$ cat src/rtl/handshake_trace_client.sv
// Active-open side of the handshake trace harness: sends SYNs, checks each reply,
// closes with an ACK and keeps saturating pass/fail counters.
//
// state       | meaning
// IDLE        | waiting for start after reset
// SEND_SYN    | SYN header held on tx until accepted
// WAIT_RESP   | waiting for a reply, timeout counter running
// SEND_ACK    | closing ACK held on tx until accepted
// NEXT        | advance to next connection or finish
// DONE        | run complete, counters frozen until next start
`ifndef IP_ADDR_WIDTH
`define IP_ADDR_WIDTH 32
`endif
`ifndef TCP_HEADER_WIDTH
`define TCP_HEADER_WIDTH 160
`endif

module handshake_trace_client #(
    parameter int          NUM_CONN       = 4,
    parameter int          TIMEOUT_CYCLES = 1024,
    parameter logic [15:0] BASE_SRC_PORT  = 16'd40000,
    parameter logic [31:0] ISN_BASE       = 32'h1000_0000
) (
    input  logic                         clk,
    input  logic                         rst_n,
    input  logic                         start,
    input  logic [`IP_ADDR_WIDTH-1:0]    cfg_src_ip,
    input  logic [`IP_ADDR_WIDTH-1:0]    cfg_dst_ip,
    input  logic [15:0]                  cfg_dst_port,
    output logic                         tx_tcp_hdr_val,
    output logic [`IP_ADDR_WIDTH-1:0]    tx_src_ip,
    output logic [`IP_ADDR_WIDTH-1:0]    tx_dst_ip,
    output logic [`TCP_HEADER_WIDTH-1:0] tx_tcp_hdr,
    input  logic                         tx_tcp_hdr_rdy,
    input  logic                         rx_tcp_hdr_val,
    input  logic [`TCP_HEADER_WIDTH-1:0] rx_tcp_hdr,
    output logic                         rx_tcp_hdr_rdy,
    output logic                         busy,
    output logic                         done,
    output logic [7:0]                   pass_count,
    output logic [7:0]                   fail_count
);

    typedef struct packed {
        logic [15:0] src_port;
        logic [15:0] dst_port;
        logic [31:0] seq_num;
        logic [31:0] ack_num;
        logic [3:0]  data_offset;
        logic [2:0]  reserved;
        logic [8:0]  flags;
        logic [15:0] window;
        logic [15:0] checksum;
        logic [15:0] urg_ptr;
    } tcp_hdr_t;

    typedef enum logic [2:0] {
        IDLE, SEND_SYN, WAIT_RESP, SEND_ACK, NEXT, DONE
    } state_t;

    localparam logic [8:0] FLAG_SYN = 9'h002;
    localparam logic [8:0] FLAG_ACK = 9'h010;
    localparam int         TW       = (TIMEOUT_CYCLES > 1) ? $clog2(TIMEOUT_CYCLES) : 1;
    localparam logic [TW-1:0] TO_LAST  = TW'(TIMEOUT_CYCLES - 1);
    localparam logic [7:0]    LAST_IDX = 8'(NUM_CONN - 1);

    state_t        state, state_next;
    logic [7:0]    idx;
    logic [TW-1:0] to_cnt;
    logic [15:0]   dst_port_q;
    tcp_hdr_t      rx_hdr, syn_hdr, ack_hdr;
    logic [7:0]    syn_idx;
    logic [15:0]   syn_dport;
    logic          tx_hs, rx_hs, reply_good;
    logic          start_run, syn_load, ack_load, tx_done, pass_inc, fail_inc, idx_inc;
    logic          unused_rx;

    function automatic logic [31:0] isn_of(input logic [7:0] i);
        return ISN_BASE + {8'd0, i, 16'd0};
    endfunction

    function automatic logic [15:0] port_of(input logic [7:0] i);
        return BASE_SRC_PORT + {8'd0, i};
    endfunction

    assign rx_hdr    = tcp_hdr_t'(rx_tcp_hdr);
    assign unused_rx = ^{rx_hdr.data_offset, rx_hdr.reserved, rx_hdr.flags,
                         rx_hdr.window, rx_hdr.checksum, rx_hdr.urg_ptr};
    assign tx_hs     = tx_tcp_hdr_val && tx_tcp_hdr_rdy;
    assign rx_hs     = rx_tcp_hdr_val && rx_tcp_hdr_rdy;
    assign reply_good = (rx_hdr.src_port == dst_port_q) &&
                        (rx_hdr.dst_port == port_of(idx)) &&
                        (rx_hdr.ack_num  == isn_of(idx) + 32'd1);

    assign busy = (state != IDLE) && (state != DONE);
    assign done = (state == DONE);

    always_ff @(posedge clk or negedge rst_n) begin
        if (!rst_n) state <= IDLE;
        else        state <= state_next;
    end

    always_comb begin
        state_next = state;
        start_run  = 1'b0;
        syn_load   = 1'b0;
        ack_load   = 1'b0;
        tx_done    = 1'b0;
        pass_inc   = 1'b0;
        fail_inc   = 1'b0;
        idx_inc    = 1'b0;
        case (state)
            IDLE, DONE: begin
                if (start) begin
                    start_run  = 1'b1;
                    syn_load   = 1'b1;
                    state_next = SEND_SYN;
                end
            end
            SEND_SYN: begin
                if (tx_hs) begin
                    tx_done    = 1'b1;
                    state_next = WAIT_RESP;
                end
            end
            WAIT_RESP: begin
                // A reply arriving on the last timeout cycle still counts.
                if (rx_hs) begin
                    if (reply_good) begin
                        ack_load   = 1'b1;
                        state_next = SEND_ACK;
                    end else begin
                        fail_inc   = 1'b1;
                        state_next = NEXT;
                    end
                end else if (to_cnt == TO_LAST) begin
                    fail_inc   = 1'b1;
                    state_next = NEXT;
                end
            end
            SEND_ACK: begin
                if (tx_hs) begin
                    tx_done    = 1'b1;
                    pass_inc   = 1'b1;
                    state_next = NEXT;
                end
            end
            NEXT: begin
                if (idx == LAST_IDX) begin
                    state_next = DONE;
                end else begin
                    idx_inc    = 1'b1;
                    syn_load   = 1'b1;
                    state_next = SEND_SYN;
                end
            end
            default: state_next = IDLE;
        endcase
    end

    // The first SYN is built from the live cfg inputs since they latch on the same edge.
    always_comb begin
        syn_idx   = start_run ? 8'd0 : idx + 8'd1;
        syn_dport = start_run ? cfg_dst_port : dst_port_q;

        syn_hdr          = '0;
        syn_hdr.src_port = port_of(syn_idx);
        syn_hdr.dst_port = syn_dport;
        syn_hdr.seq_num  = isn_of(syn_idx);
        syn_hdr.ack_num  = isn_of(syn_idx);
        syn_hdr.flags    = FLAG_SYN;

        ack_hdr          = '0;
        ack_hdr.src_port = port_of(idx);
        ack_hdr.dst_port = dst_port_q;
        ack_hdr.seq_num  = isn_of(idx) + 32'd1;
        ack_hdr.ack_num  = rx_hdr.seq_num + 32'd1;
        ack_hdr.flags    = FLAG_ACK;
    end

    always_ff @(posedge clk or negedge rst_n) begin
        if (!rst_n) begin
            tx_tcp_hdr_val <= 1'b0;
            tx_tcp_hdr     <= '0;
            tx_src_ip      <= '0;
            tx_dst_ip      <= '0;
            dst_port_q     <= '0;
            idx            <= '0;
            to_cnt         <= '0;
            pass_count     <= '0;
            fail_count     <= '0;
            rx_tcp_hdr_rdy <= 1'b0;
        end else begin
            rx_tcp_hdr_rdy <= 1'b1;
            to_cnt         <= (state == WAIT_RESP) ? to_cnt + 1'b1 : '0;
            if (start_run) begin
                tx_src_ip  <= cfg_src_ip;
                tx_dst_ip  <= cfg_dst_ip;
                dst_port_q <= cfg_dst_port;
                idx        <= '0;
                pass_count <= '0;
                fail_count <= '0;
            end
            if (idx_inc) idx <= idx + 8'd1;
            if (syn_load) begin
                tx_tcp_hdr     <= syn_hdr;
                tx_tcp_hdr_val <= 1'b1;
            end else if (ack_load) begin
                tx_tcp_hdr     <= ack_hdr;
                tx_tcp_hdr_val <= 1'b1;
            end else if (tx_done) begin
                tx_tcp_hdr_val <= 1'b0;
            end
            if (pass_inc && pass_count != 8'hFF) pass_count <= pass_count + 8'd1;
            if (fail_inc && fail_count != 8'hFF) fail_count <= fail_count + 8'd1;
        end
    end

endmodule

$ cat config.mk
export PLATFORM = ihp-sg13g2
export DESIGN_NAME = handshake_trace_client
export DESIGN_NICKNAME = d
export VERILOG_FILES = /design/src/rtl/handshake_trace_client.sv
export SDC_FILE = /design/constraint.sdc
export NUM_CORES = 1
export LEC_CHECK = 0
export ABC_AREA = 1
export BUFFER_PORTS_ARGS = -buffer_cell sg13g2_buf_1
export CORE_MARGIN = 25
export CORE_UTILIZATION = 53
export CTS_BUF_LIST = sg13g2_buf_8
export DETAILED_ROUTE_END_ITERATION = 16
export GPL_ROUTABILITY_DRIVEN = 1
export PLACE_DENSITY_LB_ADDON = 0.3
export SETUP_SLACK_MARGIN = 0.02
export SLEW_MARGIN = 20
export SYNTH_ARGS = -nofsm -noshare
export SYNTH_HDL_FRONTEND = slang
export SYNTH_SLANG_ARGS = --single-unit
$ cat constraint.sdc
create_clock -name clk -period 3.6 [get_ports clk]
set_input_delay 0.18 -clock clk [delete_from_list [all_inputs] [get_ports clk]]
set_output_delay 0.18 -clock clk [all_outputs]
set_load 0.03 [all_outputs]
==> results of run 1 <==
## cell families (layout without fill, tap and decap cells)
logic type	Yosys count	in the layout
buffers and inverters	253	582
and+or+nand+nor	330	330
xor gates and xnor gates	14	14
muxes	92	92
other	2	88
DFF	181	181
AOI/OAI and AO/OA	118	118
## where the power goes
group	total, mW	switching [mW]	internal, mW
registers	3.86	0.223	3.64
logic	2.22	1.42	0.794
clock network	1.60	0.598	1.01
total	7.69	2.24	5.44
## final cells by class
class / count / area, sq um / area share, %
inverters: 124 / 677 / 3.36
repair buffers: 398 / 2890 / 14.3
multi-input cells: 554 / 5860 / 29.1
clock buffers: 49 / 1160 / 5.74
flip-flops and latches: 181 / 8870 / 44.0
clock inverters: 11 / 59.9 / 0.297
tie cells: 88 / 639 / 3.17
## worst paths after layout
check                                          from                          end  slack, ns  depth (start not counted)
worst min-delay path                cfg_dst_port[9]      dst_port_q[9]$_DFF_PN0_       0.05                          3
worst max register to register   idx[6]$_DFFE_PN0P_  tx_tcp_hdr[118]$_DFFE_PN0P_       0.99                         12
worst max-delay path                 rx_tcp_hdr[96]   tx_tcp_hdr[94]$_DFFE_PN0P_       0.91                         15
worst min register to register  to_cnt[0]$_DFF_PN0_          to_cnt[0]$_DFF_PN0_       0.27                          1
max in group asynchronous                     rst_n   tx_tcp_hdr[71]$_DFFE_PN0P_       2.35                          5
min in group asynchronous                     rst_n    fail_count[2]$_DFFE_PN0P_       0.19                          1
## registers in the layout, summed over array words and instances, names as in the netlist
signal,count
tx_src_ip,32
pass_count,8
tx_tcp_hdr,62
idx,8
tx_tcp_hdr_val,1
rx_tcp_hdr_rdy,1
tx_dst_ip,32
dst_port_q,16
fail_count,8
state,3
to_cnt,10
## worst min-delay path: stages
cell and delay, ns:
buf_1 0.05, nand2_1 0.04, o21ai_1 0.05
## placed cells by master, fill, tap and decap left out, types with 6 or more instances in the layout
cell and instances:
a21o_1 17, a21oi_1 25, a22oi_1 10, buf_1 397, buf_8 49, dfrbpq_1 181
inv_1 134, mux2_1 92, nand2_1 96, nand2b_1 17, nand3_1 38, nand4_1 22
nor2_1 82, nor2b_1 8, nor3_1 28, nor4_1 19, o21ai_1 63, tielo 87
xnor2_1 8, xor2_1 6
## per-layer routing
layer,share of wire [%],global-route usage [%],vias to the layer above
Metal1,-,-,4050
Metal3,45,18.0,199
Metal2,52,27.5,3673
Metal4,2.9,0.274,8
Metal5,0.14,0.0611,-
## metrics by stage
step | cells | hold slack, ns
finish | 1405 | 0.0535
global route | 1405 | 0.0257
CTS | 1405 | 0.0311
detailed placement | 1345 | 0.266
global placement | 1345 | 0.257
floorplan | 1076 | 0.246
==> reports/metrics.yaml, run 1 <==
status:
  status: "complete, but fails checks"
  violations: "max-fanout violations"
floorplanning:
  die_x_um: 226
  rows: 46
  coreArea_sq_mm: 0.0305
  start_util_pct: 53.7
  taps: 0
  ios: 489
  die_h_um: 226
  die_area_sq_mm: 0.0510
clock_tree:
  cts.sinks: 181
  clock_path_buffers: 3
  cts_buffers: 49
  post_cts_resized: 0
  cts_tree: "done"
  ctsHoldBuffers: 0
  cts_setup_buffers: 0
  clk_latency_ns: 0.31
  cts_root_buffer: "buf_8"
  cts_max_level: 5
  clk_pin_slew_ns: 0.03
setup_path:
  worstPathCellList: "buf_1, nand3_1, nor3_2, nand4_1, nor3_2, nand4_1, nor3_2, nand4_1, nor3_2, nand4_1, nor3_2, nand3_1, and2_1, nand2_1, nand2_1"
  timing_worst_setup_path_type: "in2reg"
  cp_data_required_time_ns: 3.79
  cp.arrival_ns: 2.88
  path_max_fanout: 8
  cp_top_family: "simple AND/OR/NAND/NOR gates"
  crit_path_start_kind: "input pin"
  crit_path_frequent_cell: "nor3_2"
  cpMaxStageDelayCell: "nand4_1"
  crit_buf_inv: 1
  slowest_delay_ns: 0.27
  end_kind: "flop"
drt:
  vias: 7930
  firstDrtPassIters: 5
  antenna_left: 0
  wirelength_mm: 44.1
  routed_via_density: 5.64
  drt_iter0_markers: 445
  wl_metal4_mm: 1.28
  metal2Wirelength_mm: 22.8
  drc_errors: 0
  routed-wl-metal3_mm: 19.9
  wl_per_cell_um: 31.4
sta:
  hold_viol: 0
  fmax_ghz: 0.371
  setup_tns_ns: 0
  maxSlewViolCount: 0
  tightest_slew_ns: 0.425
  fin_skew_ns: 0.00724
  grt_setup_unrepaired: "false"
  setup_violations: 0
  post-route-period-util_pct: 74.8
  drv_fanout: 1
  slew_headroom_pct: 83.1
  period_needed_ns: 2.69
  timing.final.ws_setup_ns: 0.907
global_routing:
  overflow: 0
  grt_pass1_wl_mm: 63.4
  grt_pass1_vias: 8126
  antenna_found_initial: 0
  grt_start_max_net_pins: 17
  gr-usage-all-layers_pct: 11.2
synthesis:
  synth-xor-area-share_pct: 1.24
  netlist_instances: 990
  yosysSeqAreaShare_pct: 54.2
  synth_commonest_cells: "dfrbpq_1 (181), buf_1 (126), inv_1 (123)"
  synthMostInstantiatedCell: "dfrbpq_1"
  synth_compound_area_share_pct: 7.13
  avgSynthCellArea_sq_um: 16.5
  netlist_area_sq_mm: 0.0164
  synth_area_leaders: "dfrbpq_1 (54%), mux2_1 (10%), buf_1 (5.6%)"
  synth_top_area_share_pct: 54.2
  yosys_warnings: 1
  synth_top_cell_by_area: "dfrbpq_1"
  synthSimpleGateAreaFrac_pct: 17.2
  yosys_most_used_dff: "dfrbpq_1"
  synth_cell_type_count: 31
  yosys_register_bits: 181
  synth_comb_area_leader: "simple AND/OR/NAND/NOR gates"
  synthMuxAreaShare_pct: 10.2
final_layout:
  diodes: 0
  final_util_pct: 66.1
  syn_to_final_growth_pct: 23.1
  postLayoutCellArea_sq_mm: 0.0201
  drive_above_1_share_pct: 3.99
  fill_cells: 1497
  layout.nets: 1641
placement:
  dpl.hpwl_mm: 37.2
  dpl_cell_area_sq_mm: 0.0189
  pre_cts_ws_ns: 0.577
  place_congestion: 0.630
  port_buffers: 337
hold_path:
  hp-class: "in2reg"
power:
  p_leak_nw: 758
  vdd.ir_drop.worst_v: 0.00496
  pwr_density_cell_mw_per_mm2: 381
  finalPower_mw: 7.69
flow_run:
  cap_violations: 0
(Power assumes the default switching activity.)
==> run 2, diff against run 1 <==
--- a/config.mk
+++ b/config.mk
@@ -8,7 +8,7 @@
 export ABC_AREA = 1
 export BUFFER_PORTS_ARGS = -buffer_cell sg13g2_buf_1
 export CORE_MARGIN = 25
-export CORE_UTILIZATION = 53
+export CORE_UTILIZATION = 49
 export CTS_BUF_LIST = sg13g2_buf_8
 export DETAILED_ROUTE_END_ITERATION = 16
 export GPL_ROUTABILITY_DRIVEN = 1
==> constraint.sdc (replaced) <==
create_clock -name clk -period 2.5 [get_ports clk]
set_input_delay 0.125 -clock clk [delete_from_list [all_inputs] [get_ports clk]]
set_output_delay 0.125 -clock clk [all_outputs]
set_load 0.03 [all_outputs]
==> run 2 against run 1 <==
Non-clock buffer count rose by 80. The run still ends with max-fanout violations unresolved. Critical endpoint is now tx_tcp_hdr[95]$_DFFE_PN0P_. Clock power is 46% higher. Setup slack lost 0.62 ns.
==> reports/metrics.yaml, run 2 (synthesized netlist as in run 1, its figures left out) <==
final_layout:
  layout.nets: 1721
  final_util_pct: 66.1
  largest_reg_flops: 62
  mostFrequentLayoutCells: "buf_1 (401), dfrbpq_1 (181), inv_1 (134)"
  max_flop_register: "tx_tcp_hdr"
  diodes: 0
  syn_to_final_growth_pct: 30.5
  final_common_cell: "buf_1"
  reg_top3: "tx_tcp_hdr x62, tx_dst_ip x32, tx_src_ip x32"
  fill_cells: 1556
  drive_above_1_share_pct: 4.38
  finalNonFillerCells: 1485
setup_path:
  cp-startpoint: "rx_tcp_hdr[98]"
  worstReg2RegEnd: "tx_src_ip[14]$_DFFE_PN0P_"
  worstPathCellList: "buf_1, nand3_1, nor3_2, nand4_1, nor3_2, nand4_1, nor3_2, nand4_1, nor3_2, nand4_1, nor3_2, nand3_1, nand2b_1, nand3_1, nand2_1"
  r2r_slack_ns: 0.39
  crit_buf_inv: 1
  cpMaxStageDelayCell: "nor3_2"
  slowest_delay_ns: 0.26
  timing_worst_setup_path_type: "in2reg"
  end_kind: "flop"
  crit_path_start_kind: "input pin"
  cp_data_required_time_ns: 2.68
  cp_top_family: "simple AND/OR/NAND/NOR gates"
  crit_path_frequent_cell: "nor3_2"
  path_max_fanout: 8
  cp.arrival_ns: 2.40
  worstRegToRegCells: 13
  reg2reg_from: "state[0]$_DFFE_PN0P_"
power:
  combPwrFrac_pct: 29.6
  power_frac_clock_pct: 20.6
  seqPwrFrac_pct: 49.7
  finalPower_mw: 11.3
  sw_frac_of_total_pct: 29.8
  vdd.ir_drop.worst_v: 0.0122
  power_switching_mw: 3.36
  pwr_density_cell_mw_per_mm2: 528
  p_leak_nw: 826
  p_int_mw: 7.91
placement:
  place_congestion: 0.629
  pre_cts_ws_ns: 0.00606
  placedCellCount: 1358
  dpl.hpwl_mm: 37.7
  port_buffers: 337
sta:
  timing.final.ws_setup_ns: 0.288
  setup_violations: 0
  period_needed_ns: 2.21
  fin_skew_ns: 0.0170
  maxSlewViolCount: 0
  grt_setup_unrepaired: "false"
  hold_viol: 0
  drv_fanout: 1
  post-route-period-util_pct: 88.5
  slew_headroom_pct: 83.7
  setup_tns_ns: 0
  tightest_slew_ns: 0.409
  fmax_ghz: 0.452
status:
  status: "complete, but fails checks"
  violations: "max-fanout violations"
hold_path:
  min-delay-start: "cfg_src_ip[23]"
  worstHoldPathCells: 2
  hp-class: "in2reg"
  hold_path_end: "tx_src_ip[23]$_DFFE_PN0P_"
floorplanning:
  start_util_pct: 50.6
  taps: 0
  rows: 47
  die_h_um: 233
  coreArea_sq_mm: 0.0323
  die_area_sq_mm: 0.0542
  ios: 489
  die_x_um: 233
global_routing:
  grt_pass1_vias: 8530
  antenna_found_initial: 0
  grt_start_max_net_pins: 17
  grt_pass1_wl_mm: 67.3
  gr-usage-all-layers_pct: 11.2
  overflow: 0
drt:
  drt_iter0_markers: 645
  routed_via_density: 5.73
  routed-wl-metal3_mm: 21.3
  firstDrtPassIters: 4
  wirelength_mm: 49.1
  metal2Wirelength_mm: 25.7
  wl_per_cell_um: 33.0
  antenna_left: 0
  drc_errors: 0
  wl_metal4_mm: 2.00
  vias: 8513
clock_tree:
  post_cts_resized: 0
  cts_max_level: 5
  cts_setup_buffers: 0
  clk_pin_slew_ns: 0.03
  clock_path_buffers: 3
  cts_tree: "done"
  cts.sinks: 181
  cts_buffers: 49
  clk_latency_ns: 0.32
  ctsHoldBuffers: 47
  cts_root_buffer: "buf_8"
flow_run:
  cap_violations: 0
==> run 2: cell types whose count changed in the layout (fill, tap and decap cells not counted), sizes merged <==
cell	previous run	this run
dlygate4sd3	0	67
buf	447	460
==> run 2: layer usage <==
layer | up-vias | GRT usage (%) | share of wire [%]
Metal2 | 4038 | 28.2 | 52
Metal1 | 4208 | - | -
Metal4 | 4 | 0.232 | 4.1
Metal5 | - | 0 | 0.027
Metal3 | 263 | 17.7 | 43
==> run 2: power by group through the flow <==
stage	Clock, mW	Combinational, mW	Sequential, mW
after floorplan	0	1.49	6.25
after global placement	0	3.18	5.57
after detailed placement	0	3.21	5.59
after CTS	2.33	3.27	5.57
after global routing	2.48	3.58	5.68
final	2.33	3.34	5.61
==> run 2: stage by stage <==
step / instance area (sq um) / hold WS, ns
6_report: 21400 / 0.0205
5_1_grt: 21400 / 0.00285
4_1_cts: 21000 / 0.000556
3_5_place_dp: 19000 / 0.265
3_3_place_gp: 19000 / 0.259
2_1_floorplan: 17000 / 0.207
==> run 2: worst max path at each step <==
stage / slack (ns) / cells after the start / endpoint
2_1_floorplan: 0.21 / 14 / tx_tcp_hdr[92]$_DFFE_PN0P_
3_3_place_gp: 0.14 / 15 / tx_tcp_hdr[94]$_DFFE_PN0P_
3_5_place_dp: 0.006 / 15 / tx_tcp_hdr[94]$_DFFE_PN0P_
4_1_cts: 0.32 / 15 / tx_tcp_hdr[95]$_DFFE_PN0P_
5_1_grt: 0.05 / 15 / tx_tcp_hdr[95]$_DFFE_PN0P_
6_report: 0.29 / 15 / tx_tcp_hdr[95]$_DFFE_PN0P_
==> run 2: worst register-to-register path, delay by kind of cell (launching register included) <==
kind / cells / stage delay (ns)
muxes: 1 / 0.25
AOI/OAI and AO/OA: 1 / 0.10
and+or+nand+nor: 3 / 0.34
buffers and inverters: 8 / 1.13
DFF: 1 / 0.19
==> run 2: layout make-up <==
| class | count | area (sq um) | area share [%] |
|---|---|---|---|
| clock buffer | 49 | 1160 | 5.41 |
| clock inverter | 11 | 59.9 | 0.280 |
| inverter | 124 | 677 | 3.17 |
| multi-input combinational | 554 | 5860 | 27.4 |
| sequential | 181 | 8870 | 41.5 |
| tie | 88 | 639 | 2.99 |
| timing repair buffer | 478 | 4100 | 19.2 |
==> run 3, diff against run 2 <==
--- a/config.mk
+++ b/config.mk
@@ -5,7 +5,6 @@
 export SDC_FILE = /design/constraint.sdc
 export NUM_CORES = 1
 export LEC_CHECK = 0
-export ABC_AREA = 1
 export BUFFER_PORTS_ARGS = -buffer_cell sg13g2_buf_1
 export CORE_MARGIN = 25
 export CORE_UTILIZATION = 49
==> run 3 against run 2 <==
The flow still finishes with violations (max-fanout violations). Sequential share of layout area fell by 0.49 points. Routed wire length fell by 4.6%. Highest routed layer unchanged. Sequential cell count did not move.
==> reports/metrics.yaml, run 3 <==
final_layout:
  drive_above_1_share_pct: 4.33
  layout.nets: 1644
  max_flop_register: "tx_tcp_hdr"
  final_common_cell: "buf_1"
  diodes: 0
  largest_reg_flops: 62
  reg_top3: "tx_tcp_hdr x62, tx_dst_ip x32, tx_src_ip x32"
  postLayoutCellArea_sq_mm: 0.0216
  mostFrequentLayoutCells: "buf_1 (403), dfrbpq_1 (181), mux2_1 (105)"
  fill_cells: 1590
  syn_to_final_growth_pct: 29.8
floorplanning:
  ios: 489
  die_x_um: 234
  start_util_pct: 49.9
  coreArea_sq_mm: 0.0334
  die_area_sq_mm: 0.0549
  die_h_um: 234
  taps: 0
  rows: 48
global_routing:
  grt_pass1_vias: 8454
  grt_pass1_wl_mm: 66.6
  antenna_found_initial: 0
  gr-usage-all-layers_pct: 11.0
  overflow: 0
  grt_start_max_net_pins: 17
synthesis:
  synthMostInstantiatedCell: "dfrbpq_1"
  synth_cell_type_count: 32
  yosysSeqAreaShare_pct: 53.3
  synth_top_cell_by_area: "dfrbpq_1"
  synthMuxAreaShare_pct: 11.4
  synthSimpleGateAreaFrac_pct: 15.3
  yosys_warnings: 1
  synth_compound_area_share_pct: 6.22
  synth_commonest_cells: "dfrbpq_1 (181), buf_1 (122), mux2_1 (105)"
  avgSynthCellArea_sq_um: 18.1
  synth_top_area_share_pct: 53.3
  synth-xor-area-share_pct: 5.67
  synth_comb_area_leader: "simple AND/OR/NAND/NOR gates"
  yosys_register_bits: 181
  netlist_area_sq_mm: 0.0166
  netlist_instances: 921
  yosys_most_used_dff: "dfrbpq_1"
  synth_area_leaders: "dfrbpq_1 (53%), mux2_1 (11%), buf_1 (5.3%)"
power:
  power_switching_mw: 3.15
  seqPwrFrac_pct: 50.6
  power_frac_clock_pct: 20.8
  p_leak_nw: 886
  vdd.ir_drop.worst_v: 0.00660
  p_int_mw: 7.88
  combPwrFrac_pct: 28.5
  sw_frac_of_total_pct: 28.6
  pwr_density_cell_mw_per_mm2: 510
  finalPower_mw: 11.0
setup_path:
  end_kind: "flop"
  cp-startpoint: "idx[7]$_DFFE_PN0P_"
  crit_path_frequent_cell: "buf_1"
  r2r_slack_ns: 0.44
  worstPathCellList: "buf_1, xnor2_1, o21ai_1, nor4_1, nand4_1, nand2b_1, nand2_1, buf_1, mux2_1"
  timing_worst_setup_path_type: "reg2reg"
  crit_buf_inv: 2
  crit_path_start_kind: "flop"
  cpMaxStageDelayCell: "dfrbpq_1"
  cp_top_family: "simple AND/OR/NAND/NOR gates"
  worstRegToRegCells: 9
  path_max_fanout: 8
  slowest_delay_ns: 0.26
  reg2reg_from: "idx[7]$_DFFE_PN0P_"
  crit_end: "tx_tcp_hdr[128]$_DFFE_PN0P_"
  cp_data_required_time_ns: 2.68
  cp.depth: 9
  cp.arrival_ns: 2.24
  worstReg2RegEnd: "tx_tcp_hdr[128]$_DFFE_PN0P_"
clock_tree:
  post_cts_resized: 0
  cts_root_buffer: "buf_8"
  cts_tree: "done"
  clk_pin_slew_ns: 0.03
  cts_setup_buffers: 0
  clock_path_buffers: 3
  cts_buffers: 49
  cts.sinks: 181
  clk_latency_ns: 0.31
  cts_max_level: 5
sta:
  setup_tns_ns: 0
  fin_skew_ns: 0.0102
  period_needed_ns: 2.06
  slew_headroom_pct: 86.4
  grt_setup_unrepaired: "false"
  hold_viol: 0
  fmax_ghz: 0.486
  post-route-period-util_pct: 82.2
  maxSlewViolCount: 0
  timing.final.ws_setup_ns: 0.444
  setup_violations: 0
  tightest_slew_ns: 0.342
  drv_fanout: 1
placement:
  pre_cts_ws_ns: 0.438
  port_buffers: 337
  dpl_cell_area_sq_mm: 0.0191
  dpl.hpwl_mm: 36.3
  place_congestion: 0.607
drt:
  wl_per_cell_um: 33.2
  firstDrtPassIters: 4
  drt_iter0_markers: 466
  vias: 7914
  drc_errors: 0
  wirelength_mm: 46.8
  antenna_left: 0
  routed_via_density: 5.62
status:
  violations: "max-fanout violations"
  status: "complete, but fails checks"
hold_path:
  hp-class: "in2reg"
  min-delay-start: "cfg_dst_port[4]"
flow_run:
  cap_violations: 0
==> run 3: cell count changes in the layout (fill, tap and decap cells not counted), sizes merged, moves of 18 or more <==
cell   before  now
xnor2       8   33
nand2      96   52
nor3       33   15
nor2       82   44
xor2        6   32
inv       135   44
==> run 3: logic make-up after synthesis <==
family	after synthesis
multiplexers	105
buffers and inverters	181
other	2
AND/OR/NAND/NOR	280
flip-flops	181
XOR/XNOR	65
AO/OA/AOI/OAI	107
==> run 3: how the worst min path moves through the flow <==
stage,slack [ns],to,cells after the start
floorplan,0.21,tx_tcp_hdr[64]$_DFFE_PN0P_,1
global placement,0.27,tx_tcp_hdr[95]$_DFFE_PN0P_,2
detailed placement,0.28,tx_tcp_hdr[88]$_DFFE_PN0P_,2
CTS,0.002,tx_dst_ip[4]$_DFFE_PN0P_,2
global route,0.0004,dst_port_q[4]$_DFF_PN0_,2
finish,0.04,dst_port_q[4]$_DFF_PN0_,2
==> run 3: routing by layer <==
metal,vias to the layer above,wire (um),global-route usage [%]
Metal4,4,1140,0.382
Metal1,4074,-,-
Metal2,3685,25200,27.1
Metal3,151,20500,17.5
Metal5,-,13,0
==> run 3: cell type report <==
| cell class | instances | area, sq um | area share [%] |
|---|---|---|---|
| Clock buffer | 49 | 1160 | 5.35 |
| Clock inverter | 11 | 59.9 | 0.277 |
| Inverter | 33 | 180 | 0.831 |
| Multi-Input combinational cell | 557 | 6440 | 29.8 |
| Sequential cell | 181 | 8870 | 41.0 |
| Tie cell | 88 | 639 | 2.96 |
| Timing Repair Buffer | 489 | 4270 | 19.8 |
==> run 3: power by group through the flow <==
| stage | clock (mW) | sequential (mW) | combinational (mW) |
|---|---|---|---|
| floorplan | 0 | 6.16 | 1.49 |
| global placement | 0 | 5.57 | 2.99 |
| detailed placement | 0 | 5.58 | 3.02 |
| CTS | 2.31 | 5.56 | 3.09 |
| global route | 2.45 | 5.65 | 3.36 |
| finish | 2.30 | 5.58 | 3.15 |
==> run 3: what timing repair did <==
action	4_1_cts	5_1_grt
endpoints found under the setup margin	0	0
hold buffers	66	12
hold endpoints to repair	66	12
==> run 3: through the flow <==
step           utilization [%]  hold slack, ns  std cells
2_1_floorplan                -           0.207       1007
3_3_place_gp              57.3           0.275       1270
3_5_place_dp              57.3           0.279       1270
4_1_cts                   64.2         0.00183       1396
5_1_grt                   64.8        0.000420       1408
6_report                  64.8          0.0354       1408
